## src/rtl/regfile_debug_ctrl.sv

```systemverilog
// rtl/regfile_debug_ctrl.sv - debug halt/resume sequencer with register-file access port
// Drains and stops the core, then serves valid/ready register reads and writes.
module regfile_debug_ctrl #(
  parameter int DATA_W       = 32,
  parameter int ADDR_W       = 5,
  parameter int HALT_TIMEOUT = 256
) (
  input  logic              clk,
  input  logic              reset,
  input  logic              run_en,
  output logic              core_run,
  output logic              core_halt_req,
  input  logic              core_idle,
  input  logic              dbg_halt_req,
  input  logic              dbg_resume_req,
  output logic              dbg_halted,
  output logic              dbg_halt_err,
  input  logic              dbg_req_valid,
  output logic              dbg_req_ready,
  input  logic              dbg_req_we,
  input  logic [ADDR_W-1:0] dbg_req_addr,
  input  logic [DATA_W-1:0] dbg_req_wdata,
  output logic              dbg_rsp_valid,
  input  logic              dbg_rsp_ready,
  output logic [DATA_W-1:0] dbg_rsp_rdata,
  output logic              dbg_rsp_err,
  output logic              rf_dbg_sel,
  output logic              rf_run,
  output logic [ADDR_W-1:0] rf_raddr,
  input  logic [DATA_W-1:0] rf_rdata,
  output logic              rf_we,
  output logic [ADDR_W-1:0] rf_waddr,
  output logic [DATA_W-1:0] rf_wdata
);

  localparam int CNT_W = $clog2(HALT_TIMEOUT + 1);

  typedef enum logic [2:0] {RUNNING, HALTING, HALTED, ACCESS, RESPOND} state_t;

  state_t              state;
  logic [CNT_W-1:0]    halt_cnt;
  logic                halt_err;
  logic                pending_resume;
  logic                req_we;
  logic [ADDR_W-1:0]   req_addr;
  logic [DATA_W-1:0]   req_wdata;
  logic [DATA_W-1:0]   rsp_rdata;
  logic                rsp_err;
  logic                in_access;

  always_ff @(posedge clk) begin
    if (!reset) begin
      state          <= RUNNING;
      halt_cnt       <= '0;
      halt_err       <= 1'b0;
      pending_resume <= 1'b0;
      req_we         <= 1'b0;
      req_addr       <= '0;
      req_wdata      <= '0;
      rsp_rdata      <= '0;
      rsp_err        <= 1'b0;
    end else begin
      case (state)
        RUNNING: begin
          if (dbg_halt_req) begin
            state    <= HALTING;
            halt_err <= 1'b0;
            halt_cnt <= '0;
          end
        end
        HALTING: begin
          // An idle core on the last counted cycle still halts cleanly.
          if (core_idle) begin
            state <= HALTED;
          end else if (halt_cnt == CNT_W'(HALT_TIMEOUT - 1)) begin
            state    <= RUNNING;
            halt_err <= 1'b1;
          end else begin
            halt_cnt <= halt_cnt + 1'b1;
          end
        end
        HALTED: begin
          if (dbg_req_valid) begin
            state     <= ACCESS;
            req_we    <= dbg_req_we;
            req_addr  <= dbg_req_addr;
            req_wdata <= dbg_req_wdata;
            if (dbg_resume_req) pending_resume <= 1'b1;
          end else if (dbg_resume_req || pending_resume) begin
            state          <= RUNNING;
            pending_resume <= 1'b0;
          end
        end
        ACCESS: begin
          state     <= RESPOND;
          rsp_err   <= req_we && (req_addr == '0);
          rsp_rdata <= (!req_we && (req_addr != '0)) ? rf_rdata : '0;
          if (dbg_resume_req) pending_resume <= 1'b1;
        end
        RESPOND: begin
          if (dbg_resume_req) pending_resume <= 1'b1;
          if (dbg_rsp_ready) state <= HALTED;
        end
        default: state <= RUNNING;
      endcase
    end
  end

  assign in_access     = (state == ACCESS);
  assign core_run      = run_en && ((state == RUNNING) || (state == HALTING));
  assign core_halt_req = (state == HALTING);
  assign rf_dbg_sel    = (state == HALTED) || (state == ACCESS) || (state == RESPOND);
  assign dbg_halted    = rf_dbg_sel;
  assign dbg_halt_err  = halt_err;
  assign dbg_req_ready = (state == HALTED);
  assign dbg_rsp_valid = (state == RESPOND);
  assign dbg_rsp_rdata = rsp_rdata;
  assign dbg_rsp_err   = rsp_err;

  // x0 is hardwired, so a write there never reaches the register file.
  assign rf_we    = in_access && req_we && (req_addr != '0);
  assign rf_run   = rf_we;
  assign rf_raddr = in_access ? req_addr : '0;
  assign rf_waddr = in_access ? req_addr : '0;
  assign rf_wdata = in_access ? req_wdata : '0;

endmodule

```

## config.mk

```make
export PLATFORM = asap7
export DESIGN_NAME = regfile_debug_ctrl
export DESIGN_NICKNAME = d
export VERILOG_FILES = /design/src/rtl/regfile_debug_ctrl.sv
export SDC_FILE = /design/constraint.sdc
export NUM_CORES = 1
export LEC_CHECK = 0
export BUFFER_PORTS_ARGS = -buffer_cell BUFx2_ASAP7_75t_R
export CAP_MARGIN = 20
export CORE_MARGIN = 1
export CORE_UTILIZATION = 51
export CORNER = WC
export DETAILED_ROUTE_END_ITERATION = 10
export GPL_TIMING_DRIVEN = 0
export PLACE_DENSITY = 0.92
export SETUP_SLACK_MARGIN = 30.0
export SYNTH_ARGS = -nofsm -noshare
export SYNTH_HDL_FRONTEND = slang
export SYNTH_SLANG_ARGS = --single-unit
```

## constraint.sdc

```tcl
# times in ps, capacitances in fF
create_clock -name clk -period 555 [get_ports clk]
set_input_delay 111 -clock clk [delete_from_list [all_inputs] [get_ports clk]]
set_output_delay 111 -clock clk [all_outputs]
set_load 0.5 [all_outputs]
```

==> Implementation_results.wiki, run 1 <==
{| class="wikitable"
! Metric !! Value
|-
| Run status || finished clean
|-
| Launching element type of the critical path || flop
|-
| Worst Hold Depth || 3
|-
| Clock transition at the registers of the reported paths || ~37 ps
|-
| Detailed-placement wirelength estimate || between 1 and 1.5 mm
|-
| Arrival time at the worst endpoint || approximately 420 ps
|-
| Fin cells || 728
|-
| Data required time of the critical path || ~440 ps
|-
| Critical Path End Type || output port
|-
| Post-synthesis area per instance || 0.1255 µm²
|-
| Final hold viol count || 0
|-
| M2 WL || roughly 480 µm
|-
| Worst Tran Pin Value || 86.90 ps
|-
| Clk sink count || 85
|-
| Hold buffer count at cts || 0
|-
| Initial core utilization || 52.21%
|-
| Number of fill cells in the layout || approximately 530
|-
| Number of nets with antenna violations after routing || 0
|-
| Post-synthesis cell type with the largest combined area || DFFHQNx1
|-
| Power Internal || 0.0002564 W
|-
| CTS H-tree depth || 3
|-
| Net switching fraction of the power || between 20% and 30%
|-
| GRT overflow || 0
|-
| Ratio of total power to cell area || around 4500 nW/µm²
|-
| Buffer levels on the longest clock path || 2
|-
| Post-Synthesis Cells || about 470
|-
| Aggregate routed wire length || roughly 1.3 mm
|-
| Share of synthesized area occupied by flip-flops and latches || 42.38%
|-
| Clock Power Share || around a third
|-
| Clock root buffer || BUFx4
|-
| Average vias per placed instance || 6.317
|-
| Top post-synthesis cells by area || DFFHQNx1 42%, BUFx2 9.6%, OA211x2 8.8%, AO22x1 7.2%, NOR2x1 6.4%
|-
| Critical path class || flop to output port
|-
| CORE AREA || between 100 and 150 µm²
|-
| First-pass GRT wire length || 2.020 mm
|-
| Netlist Area Pre-Place || roughly 60 µm²
|-
| Multi-input combinational cell area || between 20 and 30 µm²
|-
| Clock tree from TritonCTS || built
|-
| Flop pwr share || about 48%
|-
| Number of max-cap violations || 0
|-
| Final layout net count || 723
|-
| Number of placed I/O pins || ~160
|-
| Leakage power || ~1100 nW
|-
| Period utilization || 96.50%
|-
| Register area || about 25 µm²
|-
| Antenna diodes || 0
|-
| Final setup slack of the worst path || 19.44 ps
|-
| Largest clock skew in the final design || 5.980 ps
|-
| Worst Setup Slack post-DPL || -11.96 ps
|-
| Type of the most critical hold path || input pin to flop
|-
| Setup repair after global routing missed its margin || true
|-
| Floorplan die height || 12.71 µm
|-
| Number of buffers added on ports || approximately 160
|-
| Die area || ~160 µm²
|-
| Synth warnings || 1
|-
| Maximum ir drop on the vdd rail || 2.158 mV
|-
| Number of core rows || 39
|-
| Yosys top cell area share || between 40% and 50%
|-
| Total clock buffers created by CTS || 9
|-
| DR pass1 iterations || 4
|-
| Placement-stage cell area || ~72 µm²
|-
| Maximum fanout along the worst path || 3
|-
| Tmin final || around 540 ps
|-
| R2r worst-path depth || 6
|-
| Overall global routing resource usage || 9.445%
|-
| Largest net degree at the start of global routing || 14
|-
| Routed length on M4 || 124 µm
|-
| First-iteration detailed-routing DRC count || 81
|-
| Combinational fraction of design power || between 20% and 30%
|-
| Area of all placed cells without fillers || 75.85 µm²
|-
| Worst slew margin relative to its limit || between 70% and 80%
|-
| Final setup violating endpoints || 0
|-
| Number of global-route vias before repair || 4502
|-
| Net switching power of the design || 0.00008465 W
|-
| Max-slew violation count || 0
|-
| Layout Area Growth over Synthesis || 29.69%
|-
| Clk Latency, worst-skew pair || ~91 ps
|-
| DRC || 0
|-
| Hold WS || roughly 72 ps
|-
| Placed insts || 705
|-
| Share of post-route cells with drive strength above 1 || 55.69%
|-
| Final Power || 0.0003422 W
|-
| Amount of wire on M3 after detailed routing || ~600 µm
|-
| Routed wire length per instance || roughly 1.8 µm
|-
| Post-synthesis net count || around 540
|-
| Routed via count || around 4.6k
|-
| Number of synthesized register bits || 85
|-
| Global placement routability congestion || between 0.5 and 0.6
|-
| Post-synth cell types || 24
|-
| Chip Width || about 13 µm
|-
| Fmax achieved || approximately 1900 MHz
|}
-- cell usage in the layout (no fill, tap or decap) --
cell type / count
BUFx2: 234
DFFHQNx1: 85
INVx1: 46
OA211x2: 44
NOR2x1: 43
NAND2x1: 41
AND2x2: 35
AO22x1: 32
AND3x1: 13
BUFx3: 9
BUFx4: 9
BUFx6f: 8
AO21x1: 7
OA21x2: 7
AOI21x1: 6
OAI21x1: 6
OR3x1: 5
AND4x2: 3
BUFx10: 3
INVx2: 2
AND4x1: 2
BUFx4f: 2
OR3x2: 1
OR2x2: 1
AOI211x1: 1
OR4x1: 1
OR4x2: 1
OR2x4: 1
OA22x2: 1
BUFx24: 1
-- routing by layer --
layer,vias to the layer above,GRT usage (%),part of all wire (%)
M2,2366,20.58,38
M4,101,3.271,9.7
M3,288,18.14,46
M7,-,0,0
M6,0,0,0
M1,1844,-,-
M5,0,4.589,6.6
-- kinds of logic after synthesis --
kind of cell	share of synthesized area, %
AO/OA/AOI/OAI	21.17
flip-flops	42.38
AND/OR/NAND/NOR	22.31
buffers and inverters	14.14
-- synth_stat cells (all sizes together) --
| cell type | instances |
|---|---|
| AND3 | 13 |
| OAI21 | 6 |
| AOI21 | 6 |
| AND4 | 5 |
| OR3 | 6 |
| DFFHQN | 85 |
| AOI211 | 1 |
| AO22 | 32 |
| INV | 48 |
| NOR2 | 43 |
| AND2 | 35 |
| AO21 | 7 |
| OR4 | 2 |
| OA22 | 1 |
| BUF | 82 |
| NAND2 | 41 |
| OA211 | 44 |
| OA21 | 7 |
| OR2 | 2 |
-- critical path: stages, from the launching register on --
cell and delay [ps]:
DFFHQNx1 86, BUFx3 34, INVx2 11, OR3x2 60
OR2x2 41, AO21x1 37, INVx2 16, BUFx3 25
BUFx3 21
-- final cells by class --
class,instances,area share (%)
inverters,48,2.807
flip-flops and latches,85,32.68
plain buffers,82,8.689
repair buffers,168,16.28
well taps,78,2.999
multi-input cells,251,33.54
clock buffers,16,2.999
-- state kept, by name, indices dropped and copies added, names as in the netlist --
name / flops
state: 3
dbg_rsp_rdata: 32
pending_resume: 1
halt_cnt: 9
req_addr: 5
req_wdata: 32
dbg_halt_err: 1
dbg_rsp_err: 1
req_we: 1
-- metrics by stage --
| step | setup TNS (ps) | util [%] |
|---|---|---|
| after floorplan | 0 | - |
| after global placement | -234.0 | 64.71 |
| after detailed placement | -206.2 | 64.71 |
| after CTS | 0 | 67.56 |
| after global routing | 0 | 67.71 |
| final | 0 | 67.71 |
-- path summary, 6_finish.rpt --
check	from	end	slack (ps)
worst max-delay path	state[2]	rf_we	19
worst min-delay path	rf_rdata[12]	dbg_rsp_rdata[12]	72
worst max register to register	halt_cnt[0]	halt_cnt[3]	95
worst min register to register	halt_cnt[5]	halt_cnt[5]	84
-- power by group through the flow --
stage          Sequential [W]  Combinational (W)  Clock, W
6_report             0.000163          0.0000715  0.000107
5_1_grt              0.000164          0.0000749  0.000112
4_1_cts              0.000163          0.0000709  0.000108
3_5_place_dp         0.000169          0.0000676         0
3_3_place_gp         0.000169          0.0000665         0
2_1_floorplan        0.000169          0.0000513         0
-- repair_timing --
item	CTS	global route
setup buffers	6	1
setup endpoints to repair	46	38
resized for setup	20	5
pin swaps	1	0
No activity file was read; power rests on OpenSTA's default activity.
==> inputs of run 2 (changes only) <==
- CTS_CLUSTER_SIZE: unset -> 8
- REMOVE_ABC_BUFFERS: unset -> 1
==> run 2 against run 1 <==
Sequential power barely moved. Non-clock buffer count shrank 59. Routed wire length shrank 6.5%. Register-to-register slack got worse by 45 ps. Clock power fell by 23%. Critical path depth stayed put. Final cell count is 8.2% lower. Global-route usage down 0.48 points. Flip-flop and latch count is the same. Maximum frequency up 0.96%. Sequential share of layout area is 1.3 points higher. Count of clock-buffer cells in the layout is 4 lower.
==> Implementation_results.wiki, run 2 (synthesized netlist as in run 1, its figures left out) <==
{| class="wikitable"
! Metric !! Value
|-
| Run status || finished clean
|-
| End point of the critical path || rf_wdata[15]
|-
| Tmin final || 530.5 ps (-5.088 ps)
|-
| Clk Latency, worst-skew pair || 91 ps (about the same)
|-
| Placed insts || 641 (-9.1%)
|-
| M2 capacity usage during global routing || 20.06% (-0.51 points)
|-
| Number of nets with antenna violations after routing || 0 (unchanged)
|-
| Most common cell after layout, fill and taps aside || BUFx2
|-
| Amount of wire on M3 after detailed routing || 524 µm (-11%)
|-
| Flop2flop setup slack || 51 ps (-45 ps)
|-
| Setup repair after global routing missed its margin || true
|-
| Total clock buffers created by CTS || 9 (unchanged)
|-
| Number of buffers added on ports || 161 (unchanged)
|-
| Largest net degree at the start of global routing || 35 (+21)
|-
| Routed wire length per instance || 1.798 µm (+1.9%)
|-
| Clock transition at the registers of the reported paths || 40 ps (+4 ps)
|-
| Clock tree from TritonCTS || built
|-
| Worst slew margin relative to its limit || 18.56% (-54 points)
|-
| Final hold viol count || 0 (unchanged)
|-
| Multi-input combinational cell area || 25.62 µm² (+0.69%)
|-
| Ratio of total power to cell area || 4286 nW/µm² (-5.0%)
|-
| Maximum fanout along the worst path || 6 (+3)
|-
| Global placement routability congestion || 0.5642 (+5.4%)
|-
| Average vias per placed instance || 6.415 (+1.5%)
|-
| Initial core utilization || 52.21% (unchanged)
|-
| Worst Setup Slack post-DPL || -20.93 ps (-8.972 ps)
|-
| Chip Width || 12.71 µm (unchanged)
|-
| Ordered list of cells on the worst path || INVx2 -> OR3x2 -> BUFx6f -> BUFx12f -> BUFx12f -> BUFx12f -> NOR2x1 -> BUFx3
|-
| End of the worst register-to-register path || req_wdata[13]
|-
| Antenna diodes || 0 (unchanged)
|-
| Buffer levels on the longest clock path || 2 (unchanged)
|-
| Number of core rows || 39 (unchanged)
|-
| DRC || 0 (unchanged)
|-
| Worst Tran Pin Value || 260.6 ps (+173.7 ps)
|-
| Number of placed I/O pins || 162 (unchanged)
|-
| Launch point of the worst path || state[2]
|-
| Critical R2R Launch || state[1]
|-
| DR pass1 iterations || 4 (unchanged)
|-
| Data required time of the critical path || 444 ps (about the same)
|-
| GR Layer Usage M4 || 4.199% (+0.93 points)
|-
| Number of max-cap violations || 0 (unchanged)
|-
| Clock root buffer || BUFx4
|-
| Floorplan die height || 12.71 µm (unchanged)
|-
| Max-slew violation count || 0 (unchanged)
|-
| R2r worst-path depth || 11 (+5)
|-
| Aggregate routed wire length || 1.201 mm (-6.5%)
|-
| Hold buffer count at cts || 0 (unchanged)
|-
| Detailed-placement wirelength estimate || 924.8 µm (-8.2%)
|-
| Final setup slack of the worst path || 24.52 ps (+5.088 ps)
|-
| Register area || 24.82 µm² (+0.12%)
|-
| GRT overflow || 0 (unchanged)
|-
| Launching element type of the critical path || flop
|-
| Fin cells || 668 (-8.2%)
|-
| Share of post-route cells with drive strength above 1 || 52.20% (-3.5 points)
|-
| Maximum single-stage delay on the critical path || 93 ps (+6 ps)
|-
| Final setup violating endpoints || 0 (unchanged)
|-
| Critical Path End Type || output port
|-
| Final layout net count || 664 (-8.2%)
|-
| CORE AREA || 112.0 µm² (unchanged)
|-
| Critical path class || flop to output port
|-
| Number of global-route vias before repair || 4096 (-9.0%)
|-
| Type of the most critical hold path || input pin to flop
|-
| First-pass GRT wire length || 1.912 mm (-5.3%)
|-
| Largest clock skew in the final design || 5.592 ps (-0.3881 ps)
|-
| Number of fill cells in the layout || 532 (-0.37%)
|-
| GRT M3 Usage || 16.11% (-2.0 points)
|-
| Overall global routing resource usage || 8.967% (-0.48 points)
|-
| Clk sink count || 85 (unchanged)
|-
| Critical-path top delay cell || DFFHQNx2
|-
| Fmax achieved || 1885 MHz (+0.96%)
|-
| Arrival time at the worst endpoint || 419 ps (-5 ps)
|-
| Peak-usage layer in the global routing report || M2
|-
| Routed length on M4 || 150 µm (+21%)
|-
| Highest-count cells in the layout ignoring fill and taps || 148 x BUFx2, 83 x DFFHQNx1, 45 x INVx1
|-
| CTS H-tree depth || 3 (unchanged)
|-
| Period utilization || 95.58% (-0.92 points)
|-
| Die area || 161.5 µm² (unchanged)
|-
| Crit-path most repeated cell || BUFx12f
|-
| Leakage power || 1091 nW (-4.2%)
|-
| Maximum ir drop on the vdd rail || 2.363 mV (+9.5%)
|-
| First-iteration detailed-routing DRC count || 81 (unchanged)
|-
| M2 WL || 455 µm (-6.0%)
|-
| Routed via count || 4285 (-6.8%)
|-
| Layout Area Growth over Synthesis || 25.01%
|}
[run 2: where the power goes]
group | leakage, nW | switching, W | internal [W]
registers | 218 | 0.00000668 | 0.000157
logic | 847 | 0.0000305 | 0.0000364
clock network | 26.0 | 0.0000462 | 0.0000357
[run 2: worst min path at each step]
| stage | from | depth (start not counted) | slack (ps) | to |
|---|---|---|---|---|
| after floorplan | halt_cnt[5] | 1 | 80 | halt_cnt[5] |
| after global placement | halt_cnt[5] | 1 | 82 | halt_cnt[5] |
| after detailed placement | halt_cnt[5] | 1 | 85 | halt_cnt[5] |
| after CTS | dbg_req_wdata[7] | 2 | 61 | req_wdata[7] |
| after global routing | dbg_req_wdata[31] | 2 | 57 | req_wdata[31] |
| final | dbg_req_wdata[7] | 2 | 63 | req_wdata[7] |
[run 2: final cells by class]
type                            count  share of cell area [%]
Clock buffer                       12                   1.855
Clock inverter                      3                  0.2992
Inverter                           48                   2.932
Multi-Input combinational cell    251                   35.04
Sequential cell                    85                   33.95
Tap cell                           78                   3.111
Timing Repair Buffer              191                   22.82
[run 2: what timing repair did]
| item | in CTS | in global routing |
|---|---|---|
| setup endpoints to repair | 44 | 62 |
| cloned | 1 | 0 |
| setup buffers | 10 | 1 |
| pin swaps | 1 | 1 |
| gates resized for setup | 28 | 13 |
[run 2: critical path: cells and delay by family, from the launching register on]
kind	cells	cell delay [ps]
buffers and inverters	6	157
flip-flops	1	93
AND/OR/NAND/NOR	2	75
[run 2: through the flow]
step	utilization (%)	power, W	setup TNS [ps]	area (µm²)	hold slack [ps]
final	65.26	0.0003133	0	73.10	62.79
after global placement	59.21	0.0002286	-30489	66.32	81.65
after CTS	64.75	0.0003129	0	72.54	61.36
after detailed placement	61.76	0.0002318	-121.6	69.18	84.55
after global routing	65.26	0.0003224	0	73.10	56.52
after floorplan	-	0.0002114	-16456	52.31	79.94
[run 2: routing by layer]
metal,share of wire [%],vias up
M1,-,1725
M2,38,2198
M3,44,280
M4,12,82
M5,5.9,0
M6,0,0
M7,0,-
==> inputs of run 3 (changes only) <==
- GPL_TIMING_DRIVEN: 0 -> unset
==> run 3 against run 2 <==
Flip-flop and latch count unchanged. Largest cell class unchanged. Maximum frequency is 5.4% higher. Worst hold slack worse by 0.20 ps.
==> Implementation_results.wiki, run 3 (synthesized netlist as in run 1, its figures left out) <==
{| class="wikitable"
! Metric !! Value
|-
| Run status || finished clean
|-
| Clock root buffer || BUFx4
|-
| M2 WL || 440 µm (-3.3%)
|-
| CP Buf/Inv Count || 3 (-3)
|-
| First-pass GRT wire length || 1.941 mm (+1.5%)
|-
| Buffer levels on the longest clock path || 2 (unchanged)
|-
| Amount of wire on M3 after detailed routing || 532 µm (+1.5%)
|-
| Tmin final || 503.2 ps (-27.23 ps)
|-
| Die area || 161.5 µm² (unchanged)
|-
| Number of placed I/O pins || 162 (unchanged)
|-
| Launching element type of the critical path || flop
|-
| Share of post-route cells with drive strength above 1 || 49.65% (-2.6 points)
|-
| Maximum single-stage delay on the critical path || 90 ps (-3 ps)
|-
| Data required time of the critical path || 444 ps (about the same)
|-
| Number of nets with antenna violations after routing || 0 (unchanged)
|-
| Number of fill cells in the layout || 530 (-0.38%)
|-
| Number of max-cap violations || 0 (unchanged)
|-
| CORE AREA || 112.0 µm² (unchanged)
|-
| Routed length on M4 || 163 µm (+8.7%)
|-
| Worst Tran Pin Value || 168.5 ps (-92.10 ps)
|-
| Global placement routability congestion || 0.5667 (+0.44%)
|-
| Detailed-placement wirelength estimate || 874 µm (-5.5%)
|-
| Ratio of total power to cell area || 4313 nW/µm² (+0.63%)
|-
| Final core occ || 61.63% (-3.6 points)
|-
| Clk sink count || 85 (unchanged)
|-
| Final setup violating endpoints || 0 (unchanged)
|-
| Arrival time at the worst endpoint || 392 ps (-27 ps)
|-
| Final hold viol count || 0 (unchanged)
|-
| Number of global-route vias before repair || 4193 (+2.4%)
|-
| Overall global routing resource usage || 8.968% (about the same)
|-
| Critical Path End Type || output port
|-
| Critical-path top delay cell || DFFHQNx1
|-
| Most common cell after layout, fill and taps aside || BUFx2
|-
| Highest-count cells in the layout ignoring fill and taps || 168 x BUFx2, 84 x DFFHQNx1, 47 x INVx1
|-
| CTS H-tree depth || 3 (unchanged)
|-
| Number of core rows || 39 (unchanged)
|-
| Setup repair after global routing missed its margin || false
|-
| Largest clock skew in the final design || 5.487 ps (-0.1047 ps)
|-
| Hold buffer count at cts || 0 (unchanged)
|-
| Routed wire length per instance || 1.832 µm (+1.9%)
|-
| Type of the most critical hold path || input pin to flop
|-
| Average vias per placed instance || 6.512 (+1.5%)
|-
| Final layout net count || 646 (-2.7%)
|-
| DRC || 0 (unchanged)
|-
| First-iteration detailed-routing DRC count || 95 (+17%)
|-
| Routed via count || 4233 (-1.2%)
|-
| Antenna diodes || 0 (unchanged)
|-
| Layout Area Growth over Synthesis || 18.05%
|-
| Chip Width || 12.71 µm (unchanged)
|-
| Clk Latency, worst-skew pair || 91 ps (about the same)
|-
| CP top delay family || simple AND/OR/NAND/NOR gates
|-
| Floorplan die height || 12.71 µm (unchanged)
|-
| Worst slew margin relative to its limit || 47.34% (+29 points)
|-
| GRT overflow || 0 (unchanged)
|-
| Largest net degree at the start of global routing || 52 (+49%)
|-
| Fmax achieved || 1987 MHz (+5.4%)
|-
| Maximum fanout along the worst path || 4 (-2)
|-
| Leakage power || 959.8 nW (-12%)
|-
| Final-layout setup total negative slack || 0 ps (unchanged)
|-
| Period utilization || 90.68% (-4.9 points)
|-
| DR pass1 iterations || 3 (-1)
|-
| Aggregate routed wire length || 1.191 mm (-0.83%)
|-
| Number of buffers added on ports || 161 (unchanged)
|-
| Ordered list of cells on the worst path || INVx2 -> OR3x2 -> OR2x2 -> AO21x1 -> INVx1 -> BUFx2
|-
| Critical path class || flop to output port
|-
| Initial core utilization || 52.21% (unchanged)
|-
| Total clock buffers created by CTS || 9 (unchanged)
|-
| Maximum ir drop on the vdd rail || 2.189 mV (-7.4%)
|-
| Clock transition at the registers of the reported paths || 40 ps (about the same)
|-
| Max-slew violation count || 0 (unchanged)
|-
| Clock tree from TritonCTS || built
|}
[run 3: repair_timing]
item,in CTS,in global routing
pin swaps,0,1
gates cloned,0,1
setup buffers,2,2
gates resized for setup,2,8
endpoints found under the setup margin,44,41
[run 3: where the power goes]
part           internal, W  switching (W)
clock network    0.0000292      0.0000461
registers         0.000157     0.00000648
logic            0.0000295      0.0000288
[run 3: per-layer routing]
layer | GRT usage, % | vias to the layer above | share of wire, %
M1 | - | 1689 | -
M2 | 20.21 | 2145 | 37
M3 | 16.24 | 321 | 45
M4 | 4.883 | 78 | 14
M5 | 3.101 | 0 | 4.6
M6 | 0 | 0 | 0
M7 | 0 | - | 0
[run 3: path summary, 6_finish.rpt]
kind                     from                end  slack, ps  depth (start not counted)
min reg2reg       halt_cnt[5]        halt_cnt[5]         84                          1
max reg2reg          state[1]  dbg_rsp_rdata[30]         89                          7
min          dbg_req_wdata[8]       req_wdata[8]         63                          2
max                  state[2]             rf_run         52                          6
[run 3: per-stage QoR]
stage          power (W)  std cells  hold WS (ps)  area (µm²)  worst slack, ps
2_1_floorplan  0.0002114        384         79.94       52.31           -215.4
3_3_place_gp   0.0002253        630         81.63       67.05            108.2
3_5_place_dp   0.0002264        630         84.25       67.05            100.7
4_1_cts        0.0002979        647         60.48       68.64            33.55
5_1_grt        0.0003072        650         54.82       69.04            30.18
6_report       0.0002977        650         62.58       69.04            51.75
[run 3: cell type report]
cell class                 instances  area (µm²)  share of cell area [%]
clock buffer                      11       1.108                   1.605
clock inverter                     4      0.2916                  0.4224
inverter                          48       2.114                   3.062
multi-input combinational        251       25.44                   36.85
sequential                        85       24.80                   35.92
tap                               78       2.274                   3.295
timing repair buffer             173       13.01                   18.84
[run 3: worst register-to-register path: stages, from the launching register on]
cell and delay [ps]:
DFFHQNx2 96, BUFx2 55, INVx1 36, AND3x1 53, AND3x1 41, BUFx2 75, AO22x1 60, AND2x2 31
